==> config.mk <==
export PLATFORM = asap7
export DESIGN_NAME = fc_stream_host_flat
export DESIGN_NICKNAME = d
export VERILOG_FILES = /design/src/rtl/fc_host_pkg.sv /design/src/rtl/fc_stream_host_if.sv /design/src/rtl/fc_host_regfile.sv /design/src/rtl/fc_stream_host.sv /design/src/flat_wrapper.sv
export SDC_FILE = /design/constraint.sdc
export NUM_CORES = 1
export LEC_CHECK = 0
export BUFFER_PORTS_ARGS = -buffer_cell BUFx4_ASAP7_75t_R
export CAP_MARGIN = 20
export CELL_PAD_IN_SITES_DETAIL_PLACEMENT = 0
export CELL_PAD_IN_SITES_GLOBAL_PLACEMENT = 1
export CORE_MARGIN = 1
export CORE_UTILIZATION = 27
export CORNER = TC
export DETAILED_ROUTE_END_ITERATION = 7
export MAX_ROUTING_LAYER = M5
export PLACE_DENSITY_LB_ADDON = 0.1
export SYNTH_ARGS = -nofsm -noshare
export SYNTH_HDL_FRONTEND = slang
export SYNTH_SLANG_ARGS = --single-unit
export TNS_END_PERCENT = 10
==> constraint.sdc <==
# times in ps, capacitances in fF
create_clock -name clk -period 939 [get_ports clk]
set_clock_uncertainty 15 [all_clocks]
set_input_delay 46.95 -clock clk [delete_from_list [all_inputs] [get_ports clk]]
set_output_delay 46.95 -clock clk [all_outputs]
set_load 5 [all_outputs]
==> src/rtl/fc_host_pkg.sv <==
// -----------------------------------------------------------------------------
// fc_host_pkg
// Shared types and helpers for the fc_stream_host block.
//   fc_host_state_t   : run state of the host FSM (IDLE, SEND, RECV, DONE)
//   index_width()     : address width for a buffer of a given depth (min 1 bit)
//   vec_index_width() : width of the vector buffer index, $clog2(N)
//   res_index_width() : width of the result buffer index, $clog2(M)
// -----------------------------------------------------------------------------
package fc_host_pkg;

    typedef enum logic [1:0] {
        ST_IDLE = 2'd0,
        ST_SEND = 2'd1,
        ST_RECV = 2'd2,
        ST_DONE = 2'd3
    } fc_host_state_t;

    // A depth-1 buffer still needs a one-bit index port.
    function automatic int unsigned index_width(input int unsigned depth);
        return (depth > 1) ? $clog2(depth) : 1;
    endfunction

    function automatic int unsigned vec_index_width(input int unsigned n);
        return index_width(n);
    endfunction

    function automatic int unsigned res_index_width(input int unsigned m);
        return index_width(m);
    endfunction

endpackage

==> src/rtl/fc_stream_host_if.sv <==
// -----------------------------------------------------------------------------
// fc_stream_host_if
// The two valid/ready channels between the host and an fc_* layer.
//   tx_* : host -> layer input stream  (tx_valid, tx_data from host; tx_ready back)
//   rx_* : layer -> host output stream (rx_valid, rx_data from layer; rx_ready back)
// Modports:
//   master : the host side (drives tx_valid/tx_data and rx_ready)
//   slave  : the layer side (drives tx_ready, rx_valid and rx_data)
// -----------------------------------------------------------------------------
interface fc_stream_host_if #(
    parameter int unsigned T = 16
);
    logic                tx_valid;
    logic                tx_ready;
    logic signed [T-1:0] tx_data;
    logic                rx_valid;
    logic                rx_ready;
    logic signed [T-1:0] rx_data;

    modport master (
        output tx_valid, tx_data, rx_ready,
        input  tx_ready, rx_valid, rx_data
    );

    modport slave (
        input  tx_valid, tx_data, rx_ready,
        output tx_ready, rx_valid, rx_data
    );
endinterface

==> src/rtl/fc_host_regfile.sv <==
// -----------------------------------------------------------------------------
// fc_host_regfile
// Small register file: one synchronous write port, one combinational read
// port, asynchronous clear of every entry on reset.
//   clk, reset        : clock, async active-high clear
//   wr_en/addr/data   : write port; addresses >= DEPTH are ignored
//   rd_addr / rd_data : combinational read; addresses >= DEPTH read as 0
// -----------------------------------------------------------------------------
module fc_host_regfile
    import fc_host_pkg::*;
#(
    parameter  int unsigned DEPTH = 8,
    parameter  int unsigned T     = 16,
    localparam int unsigned AW    = index_width(DEPTH)
) (
    input  logic                clk,
    input  logic                reset,
    input  logic                wr_en,
    input  logic [AW-1:0]       wr_addr,
    input  logic signed [T-1:0] wr_data,
    input  logic [AW-1:0]       rd_addr,
    output logic signed [T-1:0] rd_data
);

    logic signed [T-1:0] mem_q [DEPTH];

    // NOTE: this storage is a flop array, not an SRAM macro, so clearing every
    // entry on reset is legal and lets a reset mid-run leave no stale data.
    // NOTE: sequential state is updated with <= so every flop samples the
    // pre-edge values regardless of statement order.
    always_ff @(posedge clk or posedge reset) begin
        if (reset) begin
            for (int i = 0; i < DEPTH; i++) begin
                mem_q[i] <= '0;
            end
        end else if (wr_en && (32'(wr_addr) < DEPTH)) begin
            mem_q[wr_addr] <= wr_data;
        end
    end

    // NOTE: the output gets a default before any condition so no path through
    // the block leaves it unassigned, which would infer a latch.
    always_comb begin
        rd_data = '0;
        if (32'(rd_addr) < DEPTH) begin
            rd_data = mem_q[rd_addr];
        end
    end

endmodule

==> src/rtl/fc_stream_host.sv <==
// -----------------------------------------------------------------------------
// fc_stream_host
// Stream host for an fc_* matrix-vector layer. A controller loads an N-element
// vector, pulses start, and the host streams the vector into the layer and
// collects the layer's M results into a readable result buffer.
// Ports:
//   clk, reset                  : clock, async active-high reset
//   start                       : run request pulse (ignored while busy)
//   vec_wr_en/addr/data         : vector buffer write port (IDLE/DONE only)
//   res_rd_addr / res_rd_data   : combinational result buffer read port
//   stream (master modport)     : tx channel to layer input, rx from layer output
//   busy / done / err           : in SEND or RECV / in DONE / timeout abort
// Configuration:
//   FC_HOST_TIMEOUT_EN : when defined, a RECV watchdog aborts to DONE with
//                        err=1 after TIMEOUT cycles without an rx handshake.
//                        When undefined, err is always 0 and RECV waits forever.
// -----------------------------------------------------------------------------
module fc_stream_host
    import fc_host_pkg::*;
#(
    parameter  int unsigned M       = 10,
    parameter  int unsigned N       = 8,
    parameter  int unsigned T       = 16,
    parameter  int unsigned TIMEOUT = 256,
    localparam int unsigned VW      = vec_index_width(N),
    localparam int unsigned RW      = res_index_width(M)
) (
    input  logic                clk,
    input  logic                reset,
    input  logic                start,
    input  logic                vec_wr_en,
    input  logic [VW-1:0]       vec_wr_addr,
    input  logic signed [T-1:0] vec_wr_data,
    input  logic [RW-1:0]       res_rd_addr,
    output logic signed [T-1:0] res_rd_data,
    fc_stream_host_if.master    stream,
    output logic                busy,
    output logic                done,
    output logic                err
);

    localparam logic [VW-1:0] TX_LAST = VW'(N - 1);
    localparam logic [RW-1:0] RX_LAST = RW'(M - 1);

    fc_host_state_t      state_q, state_d;
    logic [VW-1:0]       tx_cnt_q, tx_cnt_d;
    logic [RW-1:0]       rx_cnt_q, rx_cnt_d;
    // rx_cnt stops at M-1, so a separate flag records that all M results
    // arrived (only reachable if the layer answers while still in SEND).
    logic                rx_full_q, rx_full_d;
    logic                err_q, err_d;
    logic                tx_hs, rx_hs, tx_last, rx_last;
    logic                wdog_expire;
    logic signed [T-1:0] vec_rd_data;

    // Handshake outputs decode from registered state only.
    assign stream.tx_valid = (state_q == ST_SEND);
    assign stream.rx_ready = ((state_q == ST_SEND) || (state_q == ST_RECV)) && !rx_full_q;
    assign stream.tx_data  = stream.tx_valid ? vec_rd_data : '0;
    assign busy            = (state_q == ST_SEND) || (state_q == ST_RECV);
    assign done            = (state_q == ST_DONE);
    assign err             = err_q;

    assign tx_hs   = stream.tx_valid && stream.tx_ready;
    assign rx_hs   = stream.rx_valid && stream.rx_ready;
    assign tx_last = tx_hs && (tx_cnt_q == TX_LAST);
    assign rx_last = rx_hs && (rx_cnt_q == RX_LAST);

    fc_host_regfile #(.DEPTH(N), .T(T)) u_vec_buf (
        .clk     (clk),
        .reset   (reset),
        .wr_en   (vec_wr_en && !busy),
        .wr_addr (vec_wr_addr),
        .wr_data (vec_wr_data),
        .rd_addr (tx_cnt_q),
        .rd_data (vec_rd_data)
    );

    fc_host_regfile #(.DEPTH(M), .T(T)) u_res_buf (
        .clk     (clk),
        .reset   (reset),
        .wr_en   (rx_hs),
        .wr_addr (rx_cnt_q),
        .wr_data (stream.rx_data),
        .rd_addr (res_rd_addr),
        .rd_data (res_rd_data)
    );

`ifdef FC_HOST_TIMEOUT_EN
    localparam int unsigned WW = $clog2(TIMEOUT + 1);

    logic [WW-1:0] wdog_q, wdog_d;

    // Counts consecutive idle RECV cycles; held at 0 outside RECV so it
    // restarts from 0 on every RECV entry.
    always_comb begin
        wdog_d = '0;
        if ((state_q == ST_RECV) && !rx_hs) begin
            wdog_d = wdog_q + WW'(1);
        end
    end

    // Expires on the TIMEOUT-th consecutive idle RECV cycle.
    assign wdog_expire = (state_q == ST_RECV) && !rx_hs && (wdog_q == WW'(TIMEOUT - 1));

    always_ff @(posedge clk or posedge reset) begin
        if (reset) begin
            wdog_q <= '0;
        end else begin
            wdog_q <= wdog_d;
        end
    end
`else
    logic unused_timeout;
    assign unused_timeout = ^TIMEOUT;
    assign wdog_expire    = 1'b0;
`endif

    always_comb begin
        state_d   = state_q;
        tx_cnt_d  = tx_cnt_q;
        rx_cnt_d  = rx_cnt_q;
        rx_full_d = rx_full_q;
        err_d     = err_q;

        unique case (state_q)
            ST_IDLE, ST_DONE: begin
                if (start) begin
                    state_d   = ST_SEND;
                    tx_cnt_d  = '0;
                    rx_cnt_d  = '0;
                    rx_full_d = 1'b0;
                    err_d     = 1'b0;
                end
            end
            ST_SEND: begin
                if (tx_hs && !tx_last) begin
                    tx_cnt_d = tx_cnt_q + VW'(1);
                end
                if (tx_last) begin
                    state_d = (rx_full_q || rx_last) ? ST_DONE : ST_RECV;
                end
            end
            ST_RECV: begin
                if (rx_last) begin
                    state_d = ST_DONE;
                end else if (wdog_expire) begin
                    state_d = ST_DONE;
                    err_d   = 1'b1;
                end
            end
            default: state_d = ST_IDLE;
        endcase

        // rx handshakes occur only in SEND/RECV (rx_ready is 0 elsewhere).
        if (rx_hs) begin
            if (rx_last) begin
                rx_full_d = 1'b1;
            end else begin
                rx_cnt_d = rx_cnt_q + RW'(1);
            end
        end
    end

    always_ff @(posedge clk or posedge reset) begin
        if (reset) begin
            state_q   <= ST_IDLE;
            tx_cnt_q  <= '0;
            rx_cnt_q  <= '0;
            rx_full_q <= 1'b0;
            err_q     <= 1'b0;
        end else begin
            state_q   <= state_d;
            tx_cnt_q  <= tx_cnt_d;
            rx_cnt_q  <= rx_cnt_d;
            rx_full_q <= rx_full_d;
            err_q     <= err_d;
        end
    end

endmodule
==> src/flat_wrapper.sv <==
// flat-port wrapper written by rule: the top's interface ports become plain ports
module fc_stream_host_flat import fc_host_pkg::*;
#(
    parameter  int unsigned M       = 10,
    parameter  int unsigned N       = 8,
    parameter  int unsigned T       = 16,
    parameter  int unsigned TIMEOUT = 256,
    localparam int unsigned VW      = vec_index_width(N),
    localparam int unsigned RW      = res_index_width(M)
)
  (clk, reset, start, vec_wr_en, vec_wr_addr, vec_wr_data, res_rd_addr, res_rd_data, busy, done, err, stream_tx_valid, stream_tx_data, stream_rx_ready, stream_tx_ready, stream_rx_valid, stream_rx_data);
  fc_stream_host_if #(.T(T)) stream_i ();
  input  logic clk;
  input  logic reset;
  input  logic start;
  input  logic vec_wr_en;
  input  logic [VW-1:0] vec_wr_addr;
  input  logic signed [T-1:0] vec_wr_data;
  input  logic [RW-1:0] res_rd_addr;
  output logic signed [T-1:0] res_rd_data;
  output logic busy;
  output logic done;
  output logic err;
  output wire logic [$bits(stream_i.tx_valid)-1:0] stream_tx_valid;
  output wire logic [$bits(stream_i.tx_data)-1:0] stream_tx_data;
  output wire logic [$bits(stream_i.rx_ready)-1:0] stream_rx_ready;
  input wire logic [$bits(stream_i.tx_ready)-1:0] stream_tx_ready;
  input wire logic [$bits(stream_i.rx_valid)-1:0] stream_rx_valid;
  input wire logic [$bits(stream_i.rx_data)-1:0] stream_rx_data;
  assign stream_tx_valid = stream_i.tx_valid;
  assign stream_tx_data = stream_i.tx_data;
  assign stream_rx_ready = stream_i.rx_ready;
  assign stream_i.tx_ready = stream_tx_ready;
  assign stream_i.rx_valid = stream_rx_valid;
  assign stream_i.rx_data = stream_rx_data;
  fc_stream_host #(.M(M), .N(N), .T(T), .TIMEOUT(TIMEOUT)) u_core (.clk(clk), .reset(reset), .start(start), .vec_wr_en(vec_wr_en), .vec_wr_addr(vec_wr_addr), .vec_wr_data(vec_wr_data), .res_rd_addr(res_rd_addr), .res_rd_data(res_rd_data), .stream(stream_i), .busy(busy), .done(done), .err(err));
endmodule
# Yosys cells after proc, flatten, opt, wreduce, memory -nomap -nowiden
# Cells that the tools add are included.
# op_classes
div	0
mul	0
eq_ne	9
reduce_logical	20
n_addsub	2
n_bitwise	4
n_mux	30
n_lt_le_gt_ge	8
n_shift	0
# op_table
operator	count
160-bit bitwise mux	1
128-bit bitwise mux	1
16-bit two-way mux	8
16-bit binary-select mux with 4-bit select	1
16-bit demux with 4-bit select	1
16-bit binary-select mux with 3-bit select	1
16-bit demux with 3-bit select	1
4-bit two-way mux	4
5-bit >= comparator (second input constant)	2
1-bit logical AND	10
4-bit inverter with 5-bit output	2
4-bit >= comparator (second input constant)	2
4-bit < comparator (second input constant)	2
3-bit inverter with 4-bit output	2
2-bit two-way mux	3
3-bit two-way mux	2
2-bit inequality test (second input constant)	3
2-bit one-hot mux with 3 select lines	1
3-bit one-hot mux with 2 select lines	1
3-bit AND reduction	2
5-bit by 1-bit < comparator with 1-bit output (second input constant)	1
1-bit two-way mux	5
4-bit by 1-bit adder with 4-bit output (second input constant)	1
2-bit == test (second input constant)	2
other kinds (11)	14
# totals
regBits	298
rom_bits	0
ramBits	0
memories	0
inputBits	45
latch_bits	0
out_inout_bits	37

# Longest topological paths before layout
# Gate-level depths: netlist of run 1.
# depth
word_depth	9
depth_mapped	7

# Hierarchy
# Synthesis of run 1 repeated with hierarchy kept, for this count alone.
# hier_totals
cells_unflattened	1568
area_unflattened_um2	230.233
# modules_own_cells
module	seq_area_each_um2	area_each_um2	cells_per_inst	n_inst
fc_host_regfile at u_core.u_res_buf	60.653	122.734	824	1
fc_host_regfile at u_core.u_vec_buf	48.522	96.651	655	1
fc_stream_host	3.791	10.848	89	1

# Worst setup path after synthesis of run 1
# OpenSTA, ideal clock, no wires.
# synth_path
path_kind	flip-flop to flip-flop
start	register u_core.state_q[0]
end	register u_core.u_res_buf.mem_q[64] in the netlist's numbering
period_less_slack_ps	322.1
n_path_buf	2
slack_ps	616.9
stages_incl_launch_ff	7
arrival_ps	288.4
required_time_ps	905.2
cell_sequence	DFFASRHQNx1 -> XNOR2x1 -> BUFx3 -> OR4x2 -> NOR2x2 -> BUFx6f -> OA21x2
# synth_via
elab_chain_cells	5
# synth_lines
item	line	source
start, declared	fc_stream_host.sv:45	fc_host_state_t state_q, state_d;
start signal, assigned	fc_stream_host.sv:173	state_q <= state_d;
2-bit by 1-bit == test with 1-bit output / 2-bit == test (equally long branches)	fc_stream_host.sv:58	assign stream.rx_ready = ((state_q == ST_SEND) || (state_q == ST_RECV)) && !rx_full_q;
1-bit logical OR *	fc_stream_host.sv:58	
1-bit logical AND *	fc_stream_host.sv:58	
1-bit logical AND *	fc_stream_host.sv:65	assign rx_hs = stream.rx_valid && stream.rx_ready;
1-bit logical AND *	fc_host_regfile.sv:36	end else if (wr_en && (32'(wr_addr) < DEPTH)) begin
end signal, assigned by index	fc_host_regfile.sv:37	mem_q[wr_addr] <= wr_data;
end, declared	fc_host_regfile.sv:25	logic signed [T-1:0] mem_q [DEPTH];
# Mark *: on every way between the ends. The rest lies on a longest branch, timed or not.
# A chain may end at the register's enable or synchronous reset.

# Worst setup path in the final report of run 1
# layout_path
start	register u_core.tx_cnt_q[2]
end	output port stream_tx_data[0]
# layout_via
elab_chain_cells	5
# layout_lines
item	line	source
start, declared	fc_stream_host.sv:46	logic [VW-1:0] tx_cnt_q, tx_cnt_d;
start signal, assigned	fc_stream_host.sv:174	tx_cnt_q <= tx_cnt_d;
3-bit inverter with 4-bit output (implied by the code)	fc_host_regfile.sv:46	rd_data = mem_q[rd_addr];
16-bit binary-select mux with 3-bit select	fc_host_regfile.sv:46	
16-bit two-way mux (implied by the code) (2 in series)	fc_host_regfile.sv:46	
16-bit two-way mux	fc_stream_host.sv:59	assign stream.tx_data = stream.tx_valid ? vec_rd_data : '0;
end, declared	flat_wrapper.sv:25	output wire logic [$bits(stream_i.tx_data)-1:0] stream_tx_data;
# No other way between the ends. The select of a mux whose other input is x is not followed.

==> summary.md, run 1 <==
The routed design has 6490 µm of wire. The largest net degree at the start of global routing is 141. After the flow finishes, the layout carries non-filler instances totaling 2274.

Sequential elements use 48.9% of the synthesized area. Traced cell by cell, the critical path runs through INVx1 > OR3x1 > AND3x1 > BUFx4. At the later pin of the worst-skew pair, clock insertion delay measures 93 ps. For the via count of the first global-routing pass, the log shows 14500. The cell area power density came out at 7300 nW/µm². For this run, the post-layout net count is 2034. TritonCTS built the clock tree.

Once placement finished, the instance area stood at 252 µm². The run gives 0 as the antenna cell count. The critical path in this run is classified as reg -> out. Fill cells in the final layout number 4135. The floorplan has 108 rows. After detailed routing, the average wire length per cell comes to 2.85 µm.

The run gives 298 as the total clock sinks. The die covers 977 µm². Setup violations remaining at the end of the flow were counted as 0.

For the worst hold margin, the log shows 1.88 ps. The total count of max-transition violations in the final report came out at 0. The top achievable clock speed is 1.88 GHz.

The post-synthesis instance area came out at 231 µm². The first-pass GRT wire length was 9470 µm; the routed via count was 16300. The number of setup buffers added after CTS is 0.

The class of the tightest hold or removal check was in -> async. The static leakage power was 186 nW. Number of distinct library cells after synthesis: 31. The area growth from synthesis to layout is 15.3%. Number of gates given a new drive strength after cts: 0. Once detail routing completed, the nets flagged for antenna violations numbered 0. Measured against its own limit, the worst slew margin works out to 29.5%. Dividing the detail-routed via count by the number of cells gives 7.18.

In the final layout, the share of cells above drive strength 1 is 32.7%. The tools report the number of remaining DRC errors as 0. Buffers placed on the I/O ports in this run total 80.

The tools report the nature of the critical path endpoint as an output port. The core footprint came out at 852 µm². The floorplan step set the die height to 31.3 µm. Setup total negative slack on the finished layout was measured at 0 ps. Number of cells in the design after placement: 2166.

The number of buffers and inverters on the critical path works out to 2. The run finished with clean final reports. On the critical path, the stage with the largest delay is an instance of DFFASRHQNx1.

The register bit count reported by yosys was 298; the minimum clock period was 531 ps. The final number of hold-violating endpoints was 0; the design area was 266 µm². The number of clock buffers added by TritonCTS is 20.

The tools report the remaining global-route overflow as 0. The logs give 82 for the number of placed I/O pins and 3810 µm for the placed wire-length estimate. The smallest setup slack after layout is 408 ps.

The die is 31.3 µm wide. In this run the clock root is driven by a BUFx8. The tools report the worst slack after detailed placement as 489 ps.

The run gives 469 ps as the data arrival time of the critical path. The run gives 0.576 as the routability congestion estimate. The tools report the H-tree depth as 1. Setup repair after global routing left no endpoint under its margin.

The initial cell density of the core was 27.1%; the average footprint of a synthesized cell was 0.142 µm². The worst-case clock buffer depth came out at 3. The clock transition at the registers of the reported paths was 17 ps; the actual transition at the worst max-transition pin was 226 ps.

In this design, the stage delay of the slowest critical-path cell is 143 ps. The length of routed M4 wiring is 305 µm, and the required arrival time at the worst endpoint is 877 ps. The tool flagged a number of max-cap violations equal to 0.

After layout, the worst path uses 56.5% of the clock period. On the critical path the largest part of the delay comes from buffers and inverters. Global routing usage summed across all routing layers: 10.3%. Synthesis handed over a netlist of 1629 instances.

The first TritonRoute pass finished after 4 iterations. The sum of routed wire segments on M2 is 2900 µm. IR analysis of the VDD net gives a maximum drop of 2.31 mV. Along the worst path, the maximum fanout reaches 20. In this run, the number of DRC markers left after iteration 0 of detailed routing was 311. For the warning count from the yosys run, the log shows 1. The tools report the startpoint class of the critical path as a flop.

Summed over all nets, wire length on M3 after detailed routing comes to 3170 µm. Hold repair after CTS inserted 70 buffers.
flip-flops by register name, indices dropped and copies added, names as in the netlist:
signal	cells
u_core.tx_cnt_q	3
u_core.u_vec_buf.mem_q	128
u_core.rx_cnt_q	4
u_core.rx_full_q	1
u_core.state_q	2
u_core.u_res_buf.mem_q	160
cell usage after synthesis:
cell	count	area, µm²
AND2x2	47	4.11
OAI21x1	3	0.350
OA21x2	293	29.9
AOI21x1	17	1.98
AO21x1	47	4.11
AOI221x1	1	0.204
NAND2x1	331	29.0
XNOR2x2	1	0.160
OR4x1	5	0.510
OR5x1	8	0.933
BUFx2	115	8.38
XNOR2x1	1	0.175
NOR2x1	22	1.92
OR2x2	3	0.262
INVx3	1	0.0729
BUFx6f	5	0.729
BUFx3	16	1.40
OA211x2	85	9.91
TIEHIx1	1	0.0437
AOI211x1	2	0.350
NOR2x2	2	0.292
OR4x2	1	0.117
INVx1	157	6.87
DFFASRHQNx1	298	113
AND3x1	19	1.66
NAND3x1	1	0.160
OA222x2	7	1.22
TIELOx1	1	0.0437
AOI22x1	9	1.31
OR3x1	111	9.71
AO32x1	19	2.22
cell usage in the layout, fill, tap and decap left out, types with 18 or more instances in the layout:
| cell type | Yosys | final |
|---|---|---|
| DFFASRHQNx1 | 298 | 298 |
| BUFx3 | 16 | 23 |
| NAND2x1 | 331 | 331 |
| AO32x1 | 19 | 19 |
| OR3x1 | 111 | 111 |
| OA211x2 | 85 | 85 |
| BUFx4 | 0 | 80 |
| BUFx16f | 0 | 18 |
| AO21x1 | 47 | 47 |
| AND2x2 | 47 | 47 |
| INVx1 | 157 | 156 |
| NOR2x1 | 22 | 22 |
| TIEHIx1 | 1 | 298 |
| AND3x1 | 19 | 19 |
| BUFx2 | 115 | 72 |
| OA21x2 | 293 | 293 |
worst register-to-register path, stage by stage (launching register included):
cell	delay (ps)
DFFASRHQNx1	84
XNOR2x1	64
OR4x1	69
BUFx3	48
NOR2x1	98
OA21x2	53
final timing paths:
check,startpoint,endpoint,slack (ps),cells after the start
worst max-delay path,u_core.tx_cnt_q[2],stream_tx_data[0],408,4
worst min-delay path,reset,u_core.u_res_buf.mem_q[101],2,4
worst max register to register,u_core.state_q[0],u_core.u_res_buf.mem_q[20],484,5
worst min register to register,u_core.u_res_buf.mem_q[104],u_core.u_res_buf.mem_q[104],55,2
max in group asynchronous,reset,u_core.u_res_buf.mem_q[142],680,6
min in group clk,start,u_core.rx_cnt_q[3],5,5
through the flow:
stage                     total power [mW]  util (%)
after floorplan                       1.49         -
final                                 1.95      31.3
after CTS                             1.96      31.2
after global routing                  2.02      31.3
after detailed placement              1.62      29.6
after global placement                1.62      29.6
kinds of logic (layout without fill, tap and decap cells):
logic type / Yosys count / after routing / synth area share, %
buffers and inverters: 294 / 371 / 7.55
AOI/OAI and AO/OA: 483 / 483 / 22.3
and+or+nand+nor: 550 / 550 / 21.1
xor gates and xnor gates: 2 / 2 / 0.145
other: 2 / 299 / 0.0379
DFF: 298 / 298 / 48.9
routing by layer:
layer	GRT usage (%)	part of all wire, %
M3	16.2	49
M5	1.02	1.8
M6	-	0
M7	-	0
M4	1.32	4.7
M2	20.0	45
where the power goes:
group          switching [mW]  internal [mW]  leakage, nW
Clock                   0.148          0.176         12.6
Combinational           0.401          0.455          117
Sequential              0.131          0.635         56.3
area by class of cell:
class	instances	area, µm²	share of cell area (%)
inverters	158	6.98	2.62
flip-flops and latches	298	113	42.4
clock buffers	30	7.79	2.92
repair buffers	177	16.6	6.22
well taps	271	7.90	2.97
clock inverters	6	0.539	0.203
tie cells	299	13.1	4.91
multi-input cells	1035	101	37.7
(Power assumes the default switching activity.)
==> inputs of run 2 (changes only) <==
==> constraint.sdc (replaced) <==
# times in ps, capacitances in fF
create_clock -name clk -period 560 [get_ports clk]
set_clock_uncertainty 15 [all_clocks]
set_input_delay 28 -clock clk [delete_from_list [all_inputs] [get_ports clk]]
set_output_delay 28 -clock clk [all_outputs]
set_load 5 [all_outputs]
==> run 2 against run 1 <==
Effect of this change:
- design area rose by 2.2%
- setup slack got worse by 340 ps
- register-to-register slack got worse by 360 ps
- sequential share of layout area fell by 0.93 points
- critical path depth grew 2
- sequential cell count unchanged
- core utilization is 0.70 points higher
- power grew 70%
- critical path type unchanged
- critical endpoint is now stream_tx_data[14]
- largest cell class unchanged
==> summary.md, run 2 (same netlist as run 1, synthesis figures left out) <==
The largest registers in the layout are u_core.u_res_buf.mem_q: 160 flops, u_core.u_vec_buf.mem_q: 128 flops, u_core.rx_cnt_q: 4 flops. The height of the chip was 31.3 µm (unchanged). The run gives 27.1% (unchanged) as the initial cell density of the core. The tools report the clock root buffer as BUFx8.

The placed wire-length estimate came out at 3800 µm (-0.25%). The antenna cell count is 0 (unchanged), and the maximum VDD drop is 2.68 mV (+16%). The total negative setup slack was 0 ps (unchanged). The share of final-layout standard cells stronger than drive strength 1 was 35.3% (+2.6 points). The worst-case clock buffer depth is 3 (unchanged). The data arrival time of the critical path came out at 453 ps (-16 ps). Dividing the final minimum period by the clock period gives 88.5%. The flow ran to the end, and the final reports show no timing, DRC or antenna violations. The average via count per standard cell was 7.00 (-2.4%).

The smallest clock period supported by the final layout is computed as 496 ps. The number of cells in the design after placement was 2177 (+0.51%). The largest net degree at the start of global routing is 107 (-24%). The static leakage power was 193 nW (+3.6%). The cell area power density was 12100 nW/µm² (+66%); the cell row count was 108 (unchanged).

Final net count: 2115 (+4.0%). The routed length per placed instance is 2.73 µm (-4.3%). The antenna violation net count after detailed routing was 0 (unchanged); the non-filler instance count after layout was 2355 (+3.6%). The top cell types in the final layout, fill and taps aside, are NAND2x1 (331), DFFASRHQNx1 (298), TIEHIx1 (298). The total count of max-transition violations in the final report was 0 (unchanged). The worst setup path is captured at an output port. The flip-flop count of the largest register after layout works out to 160 (unchanged). The total iterations of the first detailed-routing run is 4 (unchanged), and the number of buffer cells added on primary ports is 80 (unchanged). For the insertion delay of the later-clocked pin in the worst-skew pair, the log shows 92 ps (about the same). The tools report the startpoint class of the critical path as a flop.

H-tree depth: 1 (unchanged). The logs give 316 (+1.6%) for the number of violations reported at the end of detailed-routing iteration 0 and 298 (unchanged) for the total clock sinks. The core footprint was 852 µm² (unchanged). The number of max-capacitance violations reported is 0 (unchanged). The tools report the routed via count as 16500 (+1.1%). The register containing the most flip-flops in the final layout is u_core.u_res_buf.mem_q. The actual transition at the worst max-transition pin is 253 ps (+27.9 ps). The critical path start-end classification is reg -> out. The logs give 0 (unchanged) for the total setup violations reported at the end of the flow and 0 (unchanged) for the final number of hold-violating endpoints.

TritonCTS built the clock tree. The run gives 21 (+5.0%) as the number of CTS-inserted buffers. The via count of the first global-routing pass is 14900 (+2.9%), and the signed area change from the synthesized netlist to the final layout is 17.9%. The first-pass GRT wire length is 9390 µm (-0.83%). The tools report the die area as 977 µm² (unchanged). The relative max-transition margin was 20.8% (-8.7 points). Die span in x: 31.3 µm (unchanged).

The path class of the tightest hold or removal check is in -> reg. The largest fanout of any net on the critical path is 35 (+75%), and the clock transition at the registers of the reported paths is 16 ps (about the same). The top achievable clock speed is 2.02 GHz, and the number of placed I/O pins is 82 (unchanged).

For the number of remaining DRC errors, the log shows 0 (unchanged). The library cell used most frequently in the layout, excluding fill and tap cells, is NAND2x1. Setup repair after global routing left no endpoint under its margin. Wire length after detailed routing: 6430 µm (-0.93%).

The tools report the routability congestion estimate as 0.569 (-1.3%). The logs give 517 ps (-360 ps) for the required arrival time at the worst endpoint and 0 (unchanged) for the remaining global-route overflow. Global routing usage summed across all routing layers: 10.2% (-0.11 points).
==> run 2: report_power, final <==
group          internal [mW]  leakage, nW  switching (mW)
clock                  0.290         12.6           0.252
combinational          0.796          124           0.676
sequential              1.06         56.3           0.220
total                   2.15          193            1.15
==> run 2: cell type report <==
cell class                 instances  area [µm²]
clock inverter                     7       0.700
sequential                       298         113
tie                              299        13.1
tap                              271        7.90
clock buffer                      30        7.61
timing repair buffer             257        22.5
multi-input combinational       1035         101
fill                            4174         580
inverter                         158        7.04
==> run 2: routing by layer <==
layer | track usage [%] | vias to the layer above | wire, µm
M6 | - | 0 | 0
M3 | 16.5 | 562 | 3220
M1 | - | 5992 | -
M5 | 0.919 | 0 | 99
M7 | - | - | 0
M2 | 19.4 | 9863 | 2820
M4 | 1.08 | 78 | 282
==> run 2: timing repair <==
item                                   in CTS  in global routing
setup buffers                               0                  0
endpoints found under the hold margin     385                  0
hold buffers                              140                  0
==> run 2: worst paths after layout <==
kind / from / end / slack [ps] / depth (start not counted)
min: start / u_core.rx_cnt_q[3] / 6 / 6
min reg2reg: u_core.u_res_buf.mem_q[106] / u_core.u_res_buf.mem_q[106] / 54 / 2
max in group asynchronous: reset / u_core.u_res_buf.mem_q[109] / 370 / 8
max: u_core.tx_cnt_q[1] / stream_tx_data[14] / 64 / 6
max reg2reg: u_core.state_q[0] / u_core.u_vec_buf.mem_q[24] / 121 / 7
min in group asynchronous: reset / u_core.u_vec_buf.mem_q[21] / 11 / 6
==> run 2: metrics by stage <==
step                utilization [%]  hold WS, ps  total power, mW  setup slack (ps)  area (µm²)
floorplan                         -         23.7             2.49               112         244
global placement               29.7         47.3             2.73               140         253
detailed placement             29.7         48.8             2.73               136         253
CTS                            31.9        0.208             3.33              63.3         272
global route                   32.0         1.83             3.43              45.7         272
finish                         32.0         6.12             3.30              64.3         272
==> run 2: worst max-delay path: stages (launching register included) <==
cell	delay, ps
DFFASRHQNx1	141
BUFx6f	54
NAND2x1	15
OA211x2	37
OR3x1	31
AND3x1	20
BUFx4	33
